**src/rtl/ifetch_queue.sv**
```systemverilog
// ifetch_queue: instruction prefetch queue sitting between IMEM and Decode.
// Owns the fetch PC, issues sequential word requests to an in-order,
// variable-latency IMEM port, buffers returned words with their PC/PC+4 and
// hands them to Decode over a valid/ready handshake. Execute2 redirects
// flush the queue; responses to requests already in flight are dropped
// through a discard counter.
// Optional feature macro: IFQ_BYPASS_EN (response-to-decode bypass when the
// head entry is still waiting for its data).
module ifetch_queue #(
  parameter int              DEPTH    = 4,
  parameter int              XLEN     = 32,
  parameter logic [XLEN-1:0] RESET_PC = 32'h0000_0000
) (
  input  logic            clk,
  input  logic            rst,
  output logic            imem_req_valid,
  output logic [XLEN-1:0] imem_req_addr,
  input  logic            imem_req_ready,
  input  logic            imem_rsp_valid,
  input  logic [XLEN-1:0] imem_rsp_data,
  input  logic            redirect_valid,
  input  logic [XLEN-1:0] redirect_pc,
  output logic            instr_valid,
  output logic [XLEN-1:0] instr,
  output logic [XLEN-1:0] instr_pc,
  output logic [XLEN-1:0] instr_pc_plus4,
  input  logic            instr_ready
);

  localparam int              PW       = $clog2(DEPTH);
  localparam int              CW       = PW + 1;
  localparam logic [PW-1:0]   PTR_ONE  = PW'(1);
  localparam logic [CW-1:0]   CNT_ZERO = CW'(0);
  localparam logic [CW-1:0]   CNT_ONE  = CW'(1);
  localparam logic [CW-1:0]   CNT_FULL = CW'(DEPTH);
  localparam logic [XLEN-1:0] PC_STEP  = XLEN'(4);
  localparam logic [XLEN-1:0] WORD_0   = {XLEN{1'b0}};

  // New discard count on a redirect: everything still unfilled becomes
  // stale, minus a response that is being dropped in the redirect cycle.
  // Never goes below zero.
  function automatic logic [CW-1:0] redirect_discard(
    input logic [CW-1:0] disc,
    input logic [CW-1:0] pend,
    input logic          rsp
  );
    logic [CW:0] sum;
    sum = {1'b0, disc} + {1'b0, pend};
    if (rsp && (sum != {(CW+1){1'b0}})) begin
      sum = sum - {{CW{1'b0}}, 1'b1};
    end else begin
      sum = sum;
    end
    return sum[CW-1:0];
  endfunction

  // Architectural state
  logic [XLEN-1:0] fetch_pc_q, fetch_pc_d;
  logic [PW-1:0]   head_q, head_d;
  logic [PW-1:0]   alloc_q, alloc_d;
  logic [PW-1:0]   fill_q, fill_d;
  logic [CW-1:0]   occ_q, occ_d;     // allocated entries
  logic [CW-1:0]   pend_q, pend_d;   // allocated but not yet filled
  logic [CW-1:0]   disc_q, disc_d;   // responses still to be dropped
  logic [XLEN-1:0] ent_pc_q   [DEPTH];
  logic [XLEN-1:0] ent_pc_d   [DEPTH];
  logic [XLEN-1:0] ent_pc4_q  [DEPTH];
  logic [XLEN-1:0] ent_pc4_d  [DEPTH];
  logic [XLEN-1:0] ent_data_q [DEPTH];
  logic [XLEN-1:0] ent_data_d [DEPTH];
  logic [DEPTH-1:0] ent_filled_q, ent_filled_d;

  // Per-cycle decisions
  logic occ_full_s;
  logic head_filled_s;
  logic req_valid_s;
  logic alloc_s;
  logic rsp_keep_s;
  logic rsp_drop_s;
  logic bypass_s;
  logic head_valid_s;
  logic pop_s;

  // Decide request, response handling and pop for the current cycle
  always_comb begin
    occ_full_s    = (occ_q == CNT_FULL);
    head_filled_s = ent_filled_q[head_q];
    req_valid_s   = !rst && !redirect_valid && !occ_full_s;
    alloc_s       = req_valid_s && imem_req_ready;
    rsp_keep_s    = imem_rsp_valid && !redirect_valid &&
                    (disc_q == CNT_ZERO) && (pend_q != CNT_ZERO);
    rsp_drop_s    = imem_rsp_valid && !redirect_valid && (disc_q != CNT_ZERO);
`ifdef IFQ_BYPASS_EN
    // In-order IMEM: with the head unfilled, the kept response is the head's.
    bypass_s      = rsp_keep_s && !head_filled_s;
`else
    bypass_s      = 1'b0;
`endif
    head_valid_s  = head_filled_s || bypass_s;
    pop_s         = head_valid_s && instr_ready && !redirect_valid;
  end

  assign imem_req_valid = req_valid_s;
  assign imem_req_addr  = fetch_pc_q;

  // Present the head entry to Decode
  always_comb begin
    instr_valid    = head_valid_s;
    instr_pc       = ent_pc_q[head_q];
    instr_pc_plus4 = ent_pc4_q[head_q];
`ifdef IFQ_BYPASS_EN
    if (bypass_s) begin
      instr = imem_rsp_data;
    end else begin
      instr = ent_data_q[head_q];
    end
`else
    instr          = ent_data_q[head_q];
`endif
  end

  // Next-state computation: redirect flush, else pop / fill / allocate
  always_comb begin
    fetch_pc_d   = fetch_pc_q;
    head_d       = head_q;
    alloc_d      = alloc_q;
    fill_d       = fill_q;
    occ_d        = occ_q;
    pend_d       = pend_q;
    disc_d       = disc_q;
    ent_pc_d     = ent_pc_q;
    ent_pc4_d    = ent_pc4_q;
    ent_data_d   = ent_data_q;
    ent_filled_d = ent_filled_q;

    if (redirect_valid) begin
      for (int i = 0; i < DEPTH; i++) begin
        ent_pc_d[i]   = WORD_0;
        ent_pc4_d[i]  = WORD_0;
        ent_data_d[i] = WORD_0;
      end
      ent_filled_d = {DEPTH{1'b0}};
      alloc_d      = head_q;
      fill_d       = head_q;
      occ_d        = CNT_ZERO;
      pend_d       = CNT_ZERO;
      disc_d       = redirect_discard(disc_q, pend_q, imem_rsp_valid);
      fetch_pc_d   = {redirect_pc[XLEN-1:2], 2'b00};
    end else begin
      // Consume the head; the slot is cleared so idle entries read as zero.
      if (pop_s) begin
        ent_pc_d[head_q]     = WORD_0;
        ent_pc4_d[head_q]    = WORD_0;
        ent_data_d[head_q]   = WORD_0;
        ent_filled_d[head_q] = 1'b0;
        head_d               = head_q + PTR_ONE;
      end else begin
        head_d = head_q;
      end

      // Kept responses fill in order; a bypassed-and-popped word is never stored.
      if (rsp_keep_s) begin
        if (!(bypass_s && pop_s)) begin
          ent_data_d[fill_q]   = imem_rsp_data;
          ent_filled_d[fill_q] = 1'b1;
        end else begin
          ent_filled_d[fill_q] = 1'b0;
        end
        fill_d = fill_q + PTR_ONE;
      end else if (rsp_drop_s) begin
        disc_d = disc_q - CNT_ONE;
      end else begin
        fill_d = fill_q;
      end

      if (alloc_s) begin
        ent_pc_d[alloc_q]     = fetch_pc_q;
        ent_pc4_d[alloc_q]    = fetch_pc_q + PC_STEP;
        ent_data_d[alloc_q]   = WORD_0;
        ent_filled_d[alloc_q] = 1'b0;
        alloc_d               = alloc_q + PTR_ONE;
        fetch_pc_d            = fetch_pc_q + PC_STEP;
      end else begin
        alloc_d = alloc_q;
      end

      occ_d  = occ_q + CW'(alloc_s) - CW'(pop_s);
      pend_d = pend_q + CW'(alloc_s) - CW'(rsp_keep_s);
    end
  end

  // State registers with synchronous active-high reset
  always_ff @(posedge clk) begin
    if (rst) begin
      fetch_pc_q   <= RESET_PC;
      head_q       <= {PW{1'b0}};
      alloc_q      <= {PW{1'b0}};
      fill_q       <= {PW{1'b0}};
      occ_q        <= CNT_ZERO;
      pend_q       <= CNT_ZERO;
      disc_q       <= CNT_ZERO;
      for (int i = 0; i < DEPTH; i++) begin
        ent_pc_q[i]   <= WORD_0;
        ent_pc4_q[i]  <= WORD_0;
        ent_data_q[i] <= WORD_0;
      end
      ent_filled_q <= {DEPTH{1'b0}};
    end else begin
      fetch_pc_q   <= fetch_pc_d;
      head_q       <= head_d;
      alloc_q      <= alloc_d;
      fill_q       <= fill_d;
      occ_q        <= occ_d;
      pend_q       <= pend_d;
      disc_q       <= disc_d;
      ent_pc_q     <= ent_pc_d;
      ent_pc4_q    <= ent_pc4_d;
      ent_data_q   <= ent_data_d;
      ent_filled_q <= ent_filled_d;
    end
  end

endmodule

```
**config.mk**
```make
export PLATFORM = asap7
export DESIGN_NAME = ifetch_queue
export DESIGN_NICKNAME = d
export VERILOG_FILES = /design/src/rtl/ifetch_queue.sv
export SDC_FILE = /design/constraint.sdc
export NUM_CORES = 1
export LEC_CHECK = 0
export BUFFER_PORTS_ARGS = -buffer_cell BUFx3_ASAP7_75t_R
export CAP_MARGIN = 20
export CORE_ASPECT_RATIO = 1.4
export CORE_MARGIN = 3
export CORE_UTILIZATION = 50
export CORNER = BC
export DETAILED_ROUTE_END_ITERATION = 8
export GPL_ROUTABILITY_DRIVEN = 1
export GPL_TIMING_DRIVEN = 0
export PLACE_DENSITY = 0.75
export RECOVER_POWER = 25
export SLEW_MARGIN = 30
export SYNTH_ARGS = -nofsm -noshare
export SYNTH_HDL_FRONTEND = slang
export SYNTH_SLANG_ARGS = --single-unit
```
**constraint.sdc**
```tcl
# times in ps, capacitances in fF
create_clock -name clk -period 320 [get_ports clk]
set_input_delay 16 -clock clk [delete_from_list [all_inputs] [get_ports clk]]
set_output_delay 16 -clock clk [all_outputs]
set_load 3 [all_outputs]
```
==> run metrics, run 1 <==
status finished clean; Detailed Route Iter0 Violations 458; synth-to-layout area growth 17.9%; largest family of logic cells by synthesized area compound AO/OA/AOI/OAI gates; crit-path max FO 10; CP arrival 296 ps; PwrDens 11600 mW/mm^2; placed cells 2590; CP bufs+invs 5; Clock power frac 39.0%; maximum VDD drop 7.31 mV; mapped cell area 295 sq um; critical path class register to primary output; vias in the first global route 21300; Yosys reg bits 433; Final nets 2755; register area share after synthesis 42.8%; top_reg_cell synth DFFHQNx1; Peak Freq 3.20 GHz; share of layout cells above drive strength 1 38.7%; total CTS buffers 22; first-pass GRT wire length 12.5 mm; Core ar. 580 sq um; Starting Density 50.9%; vias per cell 8.04; worst setup margin 7.58 ps; Area contributors post-synth DFFHQNx1 43%, OAI22x1 8.5%, BUFx2 4.9%; Placement Rows 105; Root Driver BUFx8; CTS tree built; Finished Layout Cells 2908; M4 WL 1.24 mm; Die ar. 922 sq um; gr usage total 10.8%; Die Height 34.8 microns; final hold vios 0; M3 Wirelength 4.38 mm; Adder-Cell Fraction of Synth Area 0.207%; period utilization 97.6%; RSZ-0062 raised after global routing no; DRT Pass-1 Iters 4; crit end category primary output; WL M2 2.70 mm; Yosys warning count 1; Worst path top cell family by delay buffers and inverters; crit path time final 312 ps; worst-margin pin slew 80.9 ps; Cell Chain, Critical Path BUFx2 -> BUFx2 -> BUFx2 -> BUFx2 -> OA211x2 -> AO21x1 -> BUFx3; relative slew slack 74.7%; # setup viols final 0; mean post-synth cell area 0.135 sq um; Commonest cells post-synth 433 x DFFHQNx1, 254 x INVx1, 200 x BUFx2, 173 x OAI22x1, 144 x NAND2x1; CTS clk-pin slew, worst paths 16 ps; via count 23400; cell count after synthesis 2186; share of Yosys cell area claimed by the top area cell type 42.8%; port buffer count 193; Pleak 227 nW; antenna cell count 0; area leader, netlist DFFHQNx1; Post-synth ARST share 0%; startpoint types register; Pins Over Slew Limit 0; Net Sw Power 1.02 mW; IO Count 200; simple logic cell fraction of the synthesized area 14.8%; most frequent cell after synthesis DFFHQNx1; Cell Int Power 3.03 mW; Final Skew 8.87 ps; Skew-Pair Late Insertion Delay 74 ps; Setup TNS Final 0 ps; per-cell routed wire length 2.97 microns; clk sinks 433; post-synth cell types 38; Compound-Gate Fraction of Synth Area 31.1%; xor-xnor portion of the synthesized cell area 1.63%; Antenna Nets Post-Route 0; final WL 8.65 mm; Comb pwr share 10.0%; pre-CTS WS 15.2 ps; die extent in x 26.5 microns; fill count 2844; Max Cap Viol 0; crit path max-delay cell type DFFHQNx1; Seq pwr share 51.0%; aggregate global routing overflow 0; Post-route DRC 0; largest net degree at the start of global routing 30; Req. time, crit path 304 ps; Worst path max stage delay 35 ps; clock buffer depth 3; HP Class primary input to register; H-tree depth 1; switching part of the total power 25.2%; CP most frequent cell BUFx2; hpwl dp 6.45 mm; routability cong. 0.641
## metal layers
metal	share of wire [%]	vias to the layer above	track usage [%]
M7	0	-	0
M6	0	0	0
M5	3.9	0	2.58
M4	14	221	3.96
M3	51	1874	23.6
M2	31	12700	21.7
M1	-	8590	-
## power groups by stage
| stage | clock, mW | combinational [mW] | sequential [mW] |
|---|---|---|---|
| floorplan | 0 | 0.230 | 2.14 |
| global placement | 0 | 0.333 | 2.14 |
| detailed placement | 0 | 0.335 | 2.14 |
| CTS | 1.57 | 0.404 | 2.07 |
| global route | 1.63 | 0.416 | 2.07 |
| finish | 1.58 | 0.404 | 2.07 |
## final cells by class
class / count / area (sq um) / share of cell area, %
flip-flops and latches: 433 / 126 / 36.3
tie cells: 2 / 0.0875 / 0.0251
clock buffers: 29 / 8.72 / 2.50
inverters: 254 / 11.1 / 3.19
repair buffers: 471 / 36.7 / 10.6
well taps: 210 / 6.12 / 1.76
multi-input cells: 1280 / 141 / 40.6
clock inverters: 11 / 1.50 / 0.431
plain buffers: 218 / 16.4 / 4.71
## registers in the layout, indices dropped and copies added, names as in the netlist, 3 cells and up
name	count
disc_q	3
ent_data_q	128
ent_filled_q	4
occ_q	3
imem_req_addr	30
ent_pc_q	128
pend_q	3
ent_pc4_q	128
## worst register-to-register path, stage delays in order, from the launching register on
cell and delay (ps):
DFFHQNx1 52, AND2x2 22, AO211x2 24, BUFx2 30
BUFx2 36, NAND2x1 28, AOI21x1 15, FAx1 20
XNOR2x2 29, XNOR2x2 20, AND2x2 14
## cell usage in the layout, fill, tap and decap left out, drive strengths merged, types with 3 or more instances in the layout
cell    instances
AO22          100
NOR2           75
OAI22         173
AOI22          13
AO21          140
AOI21          39
BUF           718
AND5            3
AO32           80
AND4            8
INV           263
DFFHQN        433
AND2           52
OR2            82
XNOR2          28
OA21           34
NAND2         145
NAND3           3
AO221           3
OR5             6
OR4            16
FA              3
AND3           26
OAI21          67
OR3            57
NOR3            9
OA211         111
## through the flow
step	power [mW]	util, %	hold WS [ps]	instance area [sq um]
after floorplan	2.37	-	18.3	295
after global placement	2.47	54.9	30.7	318
after detailed placement	2.48	54.9	31.0	318
after CTS	4.05	60.1	0.595	349
after global routing	4.11	60.0	0.886	348
final	4.05	60.0	3.44	348
## cell families after synthesis
logic type / count (synthesis)
XOR/XNOR: 30
flip-flops: 433
buffers and inverters: 472
AO/OA/AOI/OAI: 765
adder cells (fa/ha/maj): 3
AND/OR/NAND/NOR: 482
other: 1
## final timing paths
| kind | startpoint | endpoint | slack [ps] | cells past startpoint |
|---|---|---|---|---|
| max reg2reg | occ_q[1]$_SDFF_PP0_ | occ_q[2]$_SDFF_PP0_ | 25 | 10 |
| min reg2reg | ent_pc4_q[81]$_SDFF_PP0_ | ent_pc4_q[81]$_SDFF_PP0_ | 35 | 1 |
| min | rst | imem_req_addr[19]$_SDFFE_PP0P_ | 3 | 5 |
| max | head_q[0]$_SDFFE_PP0P_ | instr_pc[31] | 8 | 7 |
## timing repair
action,4_1_cts,5_1_grt
hold endpoints to repair,162,2
hold buffers,276,2
setup buffers,0,0
gates resized for setup,1,6
endpoints found under the setup margin,3,18
(Power assumes the default switching activity.)
==> run 2, diff against run 1 <==
--- a/config.mk
+++ b/config.mk
@@ -5,6 +5,7 @@
 export SDC_FILE = /design/constraint.sdc
 export NUM_CORES = 1
 export LEC_CHECK = 0
+export ABC_CLOCK_PERIOD_IN_PS = 300
 export BUFFER_PORTS_ARGS = -buffer_cell BUFx3_ASAP7_75t_R
 export CAP_MARGIN = 20
 export CORE_ASPECT_RATIO = 1.4
@@ -16,6 +17,7 @@
 export GPL_TIMING_DRIVEN = 0
 export PLACE_DENSITY = 0.75
 export RECOVER_POWER = 25
+export REMOVE_ABC_BUFFERS = 1
 export SLEW_MARGIN = 30
 export SYNTH_ARGS = -nofsm -noshare
 export SYNTH_HDL_FRONTEND = slang
==> constraint.sdc (replaced) <==
# times in ps, capacitances in fF
create_clock -name clk -period 300 [get_ports clk]
set_input_delay 15 -clock clk [delete_from_list [all_inputs] [get_ports clk]]
set_output_delay 15 -clock clk [all_outputs]
set_load 3 [all_outputs]
==> run metrics, run 2 (synthesized netlist as in run 1, its figures left out) <==
clock buffer depth 3 (unchanged); Critical Path Start occ_q[0]$_SDFF_PP0_ (was head_q[0]$_SDFFE_PP0P_); most frequent cells in the layout 427 x DFFHQNx1, 259 x BUFx2, 250 x INVx1 (was 508 x BUFx2, 433 x DFFHQNx1, 254 x INVx1); Most Crowded Layer GR M3 (unchanged); hpwl dp 5.01 mm (was 6.45 mm); antenna cell count 0 (unchanged); Worst Reg-to-Reg Cells 8 (was 10); Detailed Route Iter0 Violations 576 (was 458); pre-CTS WS -275 ps (was 15.2 ps); fill count 2642 (was 2844); port buffer count 195 (was 193); clk sinks 433 (unchanged); aggregate global routing overflow 0 (unchanged); Die Height 34.8 microns (unchanged); DRT Pass-1 Iters 4 (unchanged); startpoint types register (unchanged); Pleak 245 nW (was 227 nW); Starting Density 50.9% (unchanged); Root Driver BUFx8 (unchanged); synth-to-layout area growth 18.7% (was 17.9%); crit end category register (was primary output); largest net degree at the start of global routing 50 (was 30); period utilization 99.8%; crit-path max FO 27 (was 10); grt M4 use 3.71% (was 3.96%); first-pass GRT wire length 12.2 mm (was 12.5 mm); M3 GRT Util 23.0% (was 23.6%); via count 23300 (was 23400); Post-route DRC 0 (unchanged); worst-margin pin slew 185 ps (was 80.9 ps); register-to-register setup slack 0.5 ps (was 25 ps); die extent in x 26.5 microns (unchanged); total CTS buffers 22 (unchanged); per-cell routed wire length 3.10 microns (was 2.97 microns); fin util 60.4% (was 60.0%); Max Cap Viol 0 (unchanged); Core ar. 580 sq um (unchanged); Placement Rows 105 (unchanged); crit path time final 300 ps; grt M2 use 21.8% (was 21.7%); Pins Over Slew Limit 0 (unchanged); final WL 8.60 mm (was 8.65 mm); routability cong. 0.548 (was 0.641); most common cell after layout, fill and taps aside DFFHQNx1 (was BUFx2); CP arrival 358 ps (was 296 ps); WL M2 2.71 mm (was 2.70 mm); hold path depth 6 (was 5); IO Count 200 (unchanged); gr usage total 10.5% (was 10.8%); PwrDens 12000 mW/mm^2 (was 11600 mW/mm^2); RSZ-0062 raised after global routing yes (was no); final hold vios 0 (unchanged); relative slew slack 42.3% (was 74.7%); status finished clean (unchanged); maximum VDD drop 8.01 mV (was 7.31 mV); top flop regs ent_data_q: 128 flops, ent_pc4_q: 128 flops, ent_pc_q: 128 flops (unchanged); Final Skew 7.97 ps (was 8.87 ps); Peak Freq 3.34 GHz; critical path class register to register (was register to primary output); # setup viols final 0 (unchanged); Req. time, crit path 358 ps (was 304 ps); H-tree depth 1 (unchanged); worst r2r dst ent_pc_q[47]$_SDFF_PP0_ (was occ_q[2]$_SDFF_PP0_); CTS tree built (unchanged); HP Class primary input to register (unchanged); vias in the first global route 20600 (was 21300); Critical Path Sink ent_pc_q[47]$_SDFF_PP0_ (was instr_pc[31]); share of layout cells above drive strength 1 36.8% (was 38.7%); Die ar. 922 sq um (unchanged); Final nets 2624 (was 2755); vias per cell 8.39 (was 8.04); worst setup margin 0.492 ps (was 7.58 ps); CTS clk-pin slew, worst paths 23 ps (was 16 ps); M3 Wirelength 4.42 mm (was 4.38 mm); Critical R2R Launch occ_q[0]$_SDFF_PP0_ (was occ_q[1]$_SDFF_PP0_); Antenna Nets Post-Route 0 (unchanged); Skew-Pair Late Insertion Delay 72 ps (was 74 ps); M4 WL 1.26 mm (was 1.24 mm)
-- run 2: cell types whose count changed in the layout (fill, tap and decap cells not counted), sizes merged --
| cell | delta |
|---|---|
| OA21 | +1 |
| NAND2 | +1 |
| CKINVDC | -1 |
| INV | -3 |
| AND3 | +1 |
| NOR2 | +4 |
| AO211 | +1 |
| BUF | -140 |
| OA211 | +1 |
| AND4 | +2 |
-- run 2: final cells by class --
| type | count | area [sq um] | share of cell area (%) |
|---|---|---|---|
| clock inverter | 6 | 0.729 | 0.208 |
| multi-input combinational | 1291 | 144 | 41.1 |
| sequential | 433 | 126 | 36.0 |
| timing repair inverter | 1 | 0.0875 | 0.0249 |
| timing repair buffer | 546 | 53.5 | 15.3 |
| tie | 2 | 0.0875 | 0.0249 |
| clock buffer | 32 | 8.41 | 2.40 |
| inverter | 254 | 11.3 | 3.23 |
| tap | 210 | 6.12 | 1.75 |
-- run 2: repair_timing --
action                     in CTS  in global routing
pin swaps                      17                 42
hold endpoints to repair      166                  0
gates cloned                   16                 10
hold buffers                  256                  0
resized for setup              27                 38
setup buffers                  28                 20
setup endpoints to repair     518                191
-- run 2: routing by layer --
layer	up-vias	share of wire, %
M7	-	0
M6	0	0.012
M5	2	2.3
M4	184	15
M3	1929	51
M2	12800	32
M1	8346	-
-- run 2: stage by stage --
stage               cell area, sq um  power (mW)  setup TNS, ps  cells  hold slack [ps]
CTS                              346        4.20              0   2745            0.390
floorplan                        279        2.49        -511755   1969             9.73
global placement                 302        2.61        -719659   2374             29.6
global route                     351        4.28          -9.03   2775            0.406
finish                           351        4.22              0   2775             2.09
detailed placement               312        2.62         -80906   2407             29.7
-- run 2: power breakdown --
part / internal [mW] / switching [mW]
Combinational: 0.188 / 0.219
Sequential: 2.20 / 0.0409
Clock: 0.795 / 0.776
Total: 3.18 / 1.04
-- run 2: how the worst min path moves through the flow --
stage	start	end
CTS	redirect_pc[9]	imem_req_addr[9]$_SDFFE_PP0P_
global route	imem_rsp_data[16]	ent_data_q[80]$_SDFF_PP0_
detailed placement	redirect_pc[13]	imem_req_addr[13]$_SDFFE_PP0P_
global placement	redirect_pc[11]	imem_req_addr[11]$_SDFFE_PP0P_
floorplan	rst	alloc_q[0]$_SDFFE_PP0P_
finish	imem_rsp_data[19]	ent_data_q[115]$_SDFF_PP0_
-- run 2: critical path, stage by stage (launching register included) --
cell and delay (ps):
DFFHQNx2 52, NAND2x1 14, OA211x2 39, AND3x4 31
BUFx16f 19, OR3x4 42, BUFx12f 16, BUFx16f 16
OAI22x1 20
==> run 3, diff against run 2 <==
--- a/config.mk
+++ b/config.mk
@@ -12,12 +12,12 @@
 export CORE_MARGIN = 3
 export CORE_UTILIZATION = 50
 export CORNER = BC
+export CTS_CLUSTER_SIZE = 16
 export DETAILED_ROUTE_END_ITERATION = 8
 export GPL_ROUTABILITY_DRIVEN = 1
 export GPL_TIMING_DRIVEN = 0
 export PLACE_DENSITY = 0.75
 export RECOVER_POWER = 25
-export REMOVE_ABC_BUFFERS = 1
 export SLEW_MARGIN = 30
 export SYNTH_ARGS = -nofsm -noshare
 export SYNTH_HDL_FRONTEND = slang
==> run metrics, run 3 (synthesized netlist as in run 1, its figures left out) <==
Max Cap Viol 0 (unchanged); Placement Rows 105 (unchanged); maximum VDD drop 7.55 mV (was 8.01 mV); fill count 2820 (was 2642); clk sinks 433 (unchanged); Pleak 231 nW (was 245 nW); clock buffer depth 3 (unchanged); vias in the first global route 21700 (was 20600); Seq. cell area 126 sq um (about the same); most common cell after layout, fill and taps aside BUFx2 (was DFFHQNx1); crit path time final 295 ps (was 300 ps); Antenna Nets Post-Route 0 (unchanged); total CTS buffers 31 (was 22); relative slew slack 74.3% (was 42.3%); startpoint types register (unchanged); share of layout cells above drive strength 1 39.6% (was 36.8%); # setup viols final 0 (unchanged); die extent in x 26.5 microns (unchanged); Design Area, Final 352 sq um (was 351 sq um); HP Class primary input to register (unchanged); CTS tree built (unchanged); Die Height 34.8 microns (unchanged); top flop regs ent_data_q: 128 flops, ent_pc4_q: 128 flops, ent_pc_q: 128 flops (unchanged); Post-route DRC 0 (unchanged); per-cell routed wire length 2.96 microns (was 3.10 microns); hold path startpoint redirect_pc[14] (was imem_rsp_data[19]); placed cells 2590 (was 2407); aggregate global routing overflow 0 (unchanged); switching part of the total power 24.3% (was 24.6%); crit end category primary output (was register); setup bufs post-CTS 0 (was 28); Comb pwr share 10.1% (was 9.7%); Cell Int Power 3.32 mW (was 3.18 mW); Finished Layout Cells 2947 (was 2775); H-tree depth 1 (unchanged); worst-margin pin slew 82.3 ps (was 185 ps); IO Count 200 (unchanged); area of the multi-input gates 141 sq um (was 144 sq um); Net Sw Power 1.07 mW (was 1.04 mW); Detailed Route Iter0 Violations 458 (was 576); Clock power frac 39.4% (was 37.3%); Skew-Pair Late Insertion Delay 82 ps (was 72 ps); crit-path max FO 10 (was 27); port buffer count 193 (was 195); DP Area 318 sq um (was 312 sq um); hold path depth 6 (unchanged); Final nets 2809 (was 2624); status finished clean (unchanged); worst r2r dst occ_q[2]$_SDFF_PP0_ (was ent_pc_q[47]$_SDFF_PP0_); RSZ-0062 raised after global routing yes (unchanged); Critical R2R Launch occ_q[0]$_SDFF_PP0_ (unchanged); final WL 8.73 mm (was 8.60 mm); antenna cell count 0 (unchanged); CTS clk-pin slew, worst paths 12 ps (was 23 ps); via count 23800 (was 23300); gr usage total 10.9% (was 10.5%); CP arrival 280 ps (was 358 ps); final hold vios 0 (unchanged); Core ar. 580 sq um (unchanged); vias per cell 8.08 (was 8.39); register-to-register setup slack 6 ps (was 0.5 ps); Req. time, crit path 285 ps (was 358 ps); DRT Pass-1 Iters 4 (unchanged); Root Driver BUFx8 (unchanged); Worst Hold End imem_req_addr[14]$_SDFFE_PP0P_ (was ent_data_q[115]$_SDFF_PP0_); routability cong. 0.641 (was 0.548); Worst Reg-to-Reg Cells 9 (was 8); Seq pwr share 50.5% (was 53.1%); Critical Path Start head_q[0]$_SDFFE_PP0P_ (was occ_q[0]$_SDFF_PP0_); period utilization 98.3% (was 99.8%); critical path class register to primary output (was register to register); Peak Freq 3.39 GHz (was 3.34 GHz); PwrDens 12500 mW/mm^2 (was 12000 mW/mm^2); first-pass GRT wire length 12.7 mm (was 12.2 mm); hpwl dp 6.45 mm (was 5.01 mm); synth-to-layout area growth 19.1% (was 18.7%); largest net degree at the start of global routing 17 (was 50); Final Skew 12.7 ps (was 7.97 ps); Starting Density 50.9% (unchanged); Pins Over Slew Limit 0 (unchanged); Die ar. 922 sq um (unchanged); most frequent cells in the layout 545 x BUFx2, 433 x DFFHQNx1, 253 x INVx1 (was 427 x DFFHQNx1, 259 x BUFx2, 250 x INVx1)
-- run 3: cell count changes in the layout (fill, tap and decap cells not counted), sizes merged --
cell,delta
AO211,-1
NAND2,-1
INV,-5
OA21,-1
NOR2,-4
BUF,+188
AND4,-2
OA211,-1
AND3,-1
-- run 3: power groups by stage --
stage / Combinational [mW] / Sequential [mW] / Clock [mW]
detailed placement: 0.357 / 2.29 / 0
finish: 0.445 / 2.22 / 1.73
floorplan: 0.246 / 2.28 / 0
global route: 0.458 / 2.22 / 1.78
global placement: 0.355 / 2.28 / 0
CTS: 0.445 / 2.22 / 1.72
-- run 3: worst max-delay path by stage --
| stage | end | slack (ps) |
|---|---|---|
| after detailed placement | occ_q[2]$_SDFF_PP0_ | -4 |
| after CTS | occ_q[2]$_SDFF_PP0_ | 1 |
| after floorplan | occ_q[2]$_SDFF_PP0_ | 24 |
| after global placement | occ_q[2]$_SDFF_PP0_ | -1 |
| final | instr_pc_plus4[31] | 5 |
| after global routing | instr[7] | -0.1 |
-- run 3: worst max-delay path: stages, from the launching register on --
cell and delay (ps):
DFFHQNx1 34, BUFx2 21, BUFx4f 22, BUFx3 24
BUFx2 28, OA211x2 29, AO21x1 21, BUFx3 19
-- run 3: timing repair --
action / in CTS / in global routing
cloned: 0 / 0
hold buffers: 324 / 0
hold endpoints to repair: 164 / 0
setup endpoints to repair: 96 / 76
resized for setup: 16 / 9
-- run 3: per-stage QoR --
step                total power [mW]  util, %  setup TNS [ps]  setup slack, ps  hold WS, ps
finish                          4.39     60.6               0             5.02         2.22
CTS                             4.39     60.7               0            0.987       0.0835
global placement                2.64     54.9           -1.02            -1.02         29.7
global route                    4.46     60.6          -0.113           -0.113       0.0177
floorplan                       2.53        -               0             24.4         17.3
detailed placement              2.64     54.9           -3.80            -3.80         30.0
-- run 3: routing by layer --
layer  global-route usage (%)  wire, microns
M7                          0              0
M6                          0              0
M5                       2.62            342
M4                       3.90           1220
M3                       23.8           4420
M2                       22.0           2740
-- run 3: layout make-up --
| class | count | area share (%) |
|---|---|---|
| well taps | 210 | 1.74 |
| clock inverters | 2 | 0.149 |
| clock buffers | 32 | 2.72 |
| inverters | 254 | 3.16 |
| repair buffers | 517 | 11.4 |
| multi-input cells | 1280 | 40.1 |
| flip-flops and latches | 433 | 35.9 |
| plain buffers | 217 | 4.75 |
| tie cells | 2 | 0.0249 |
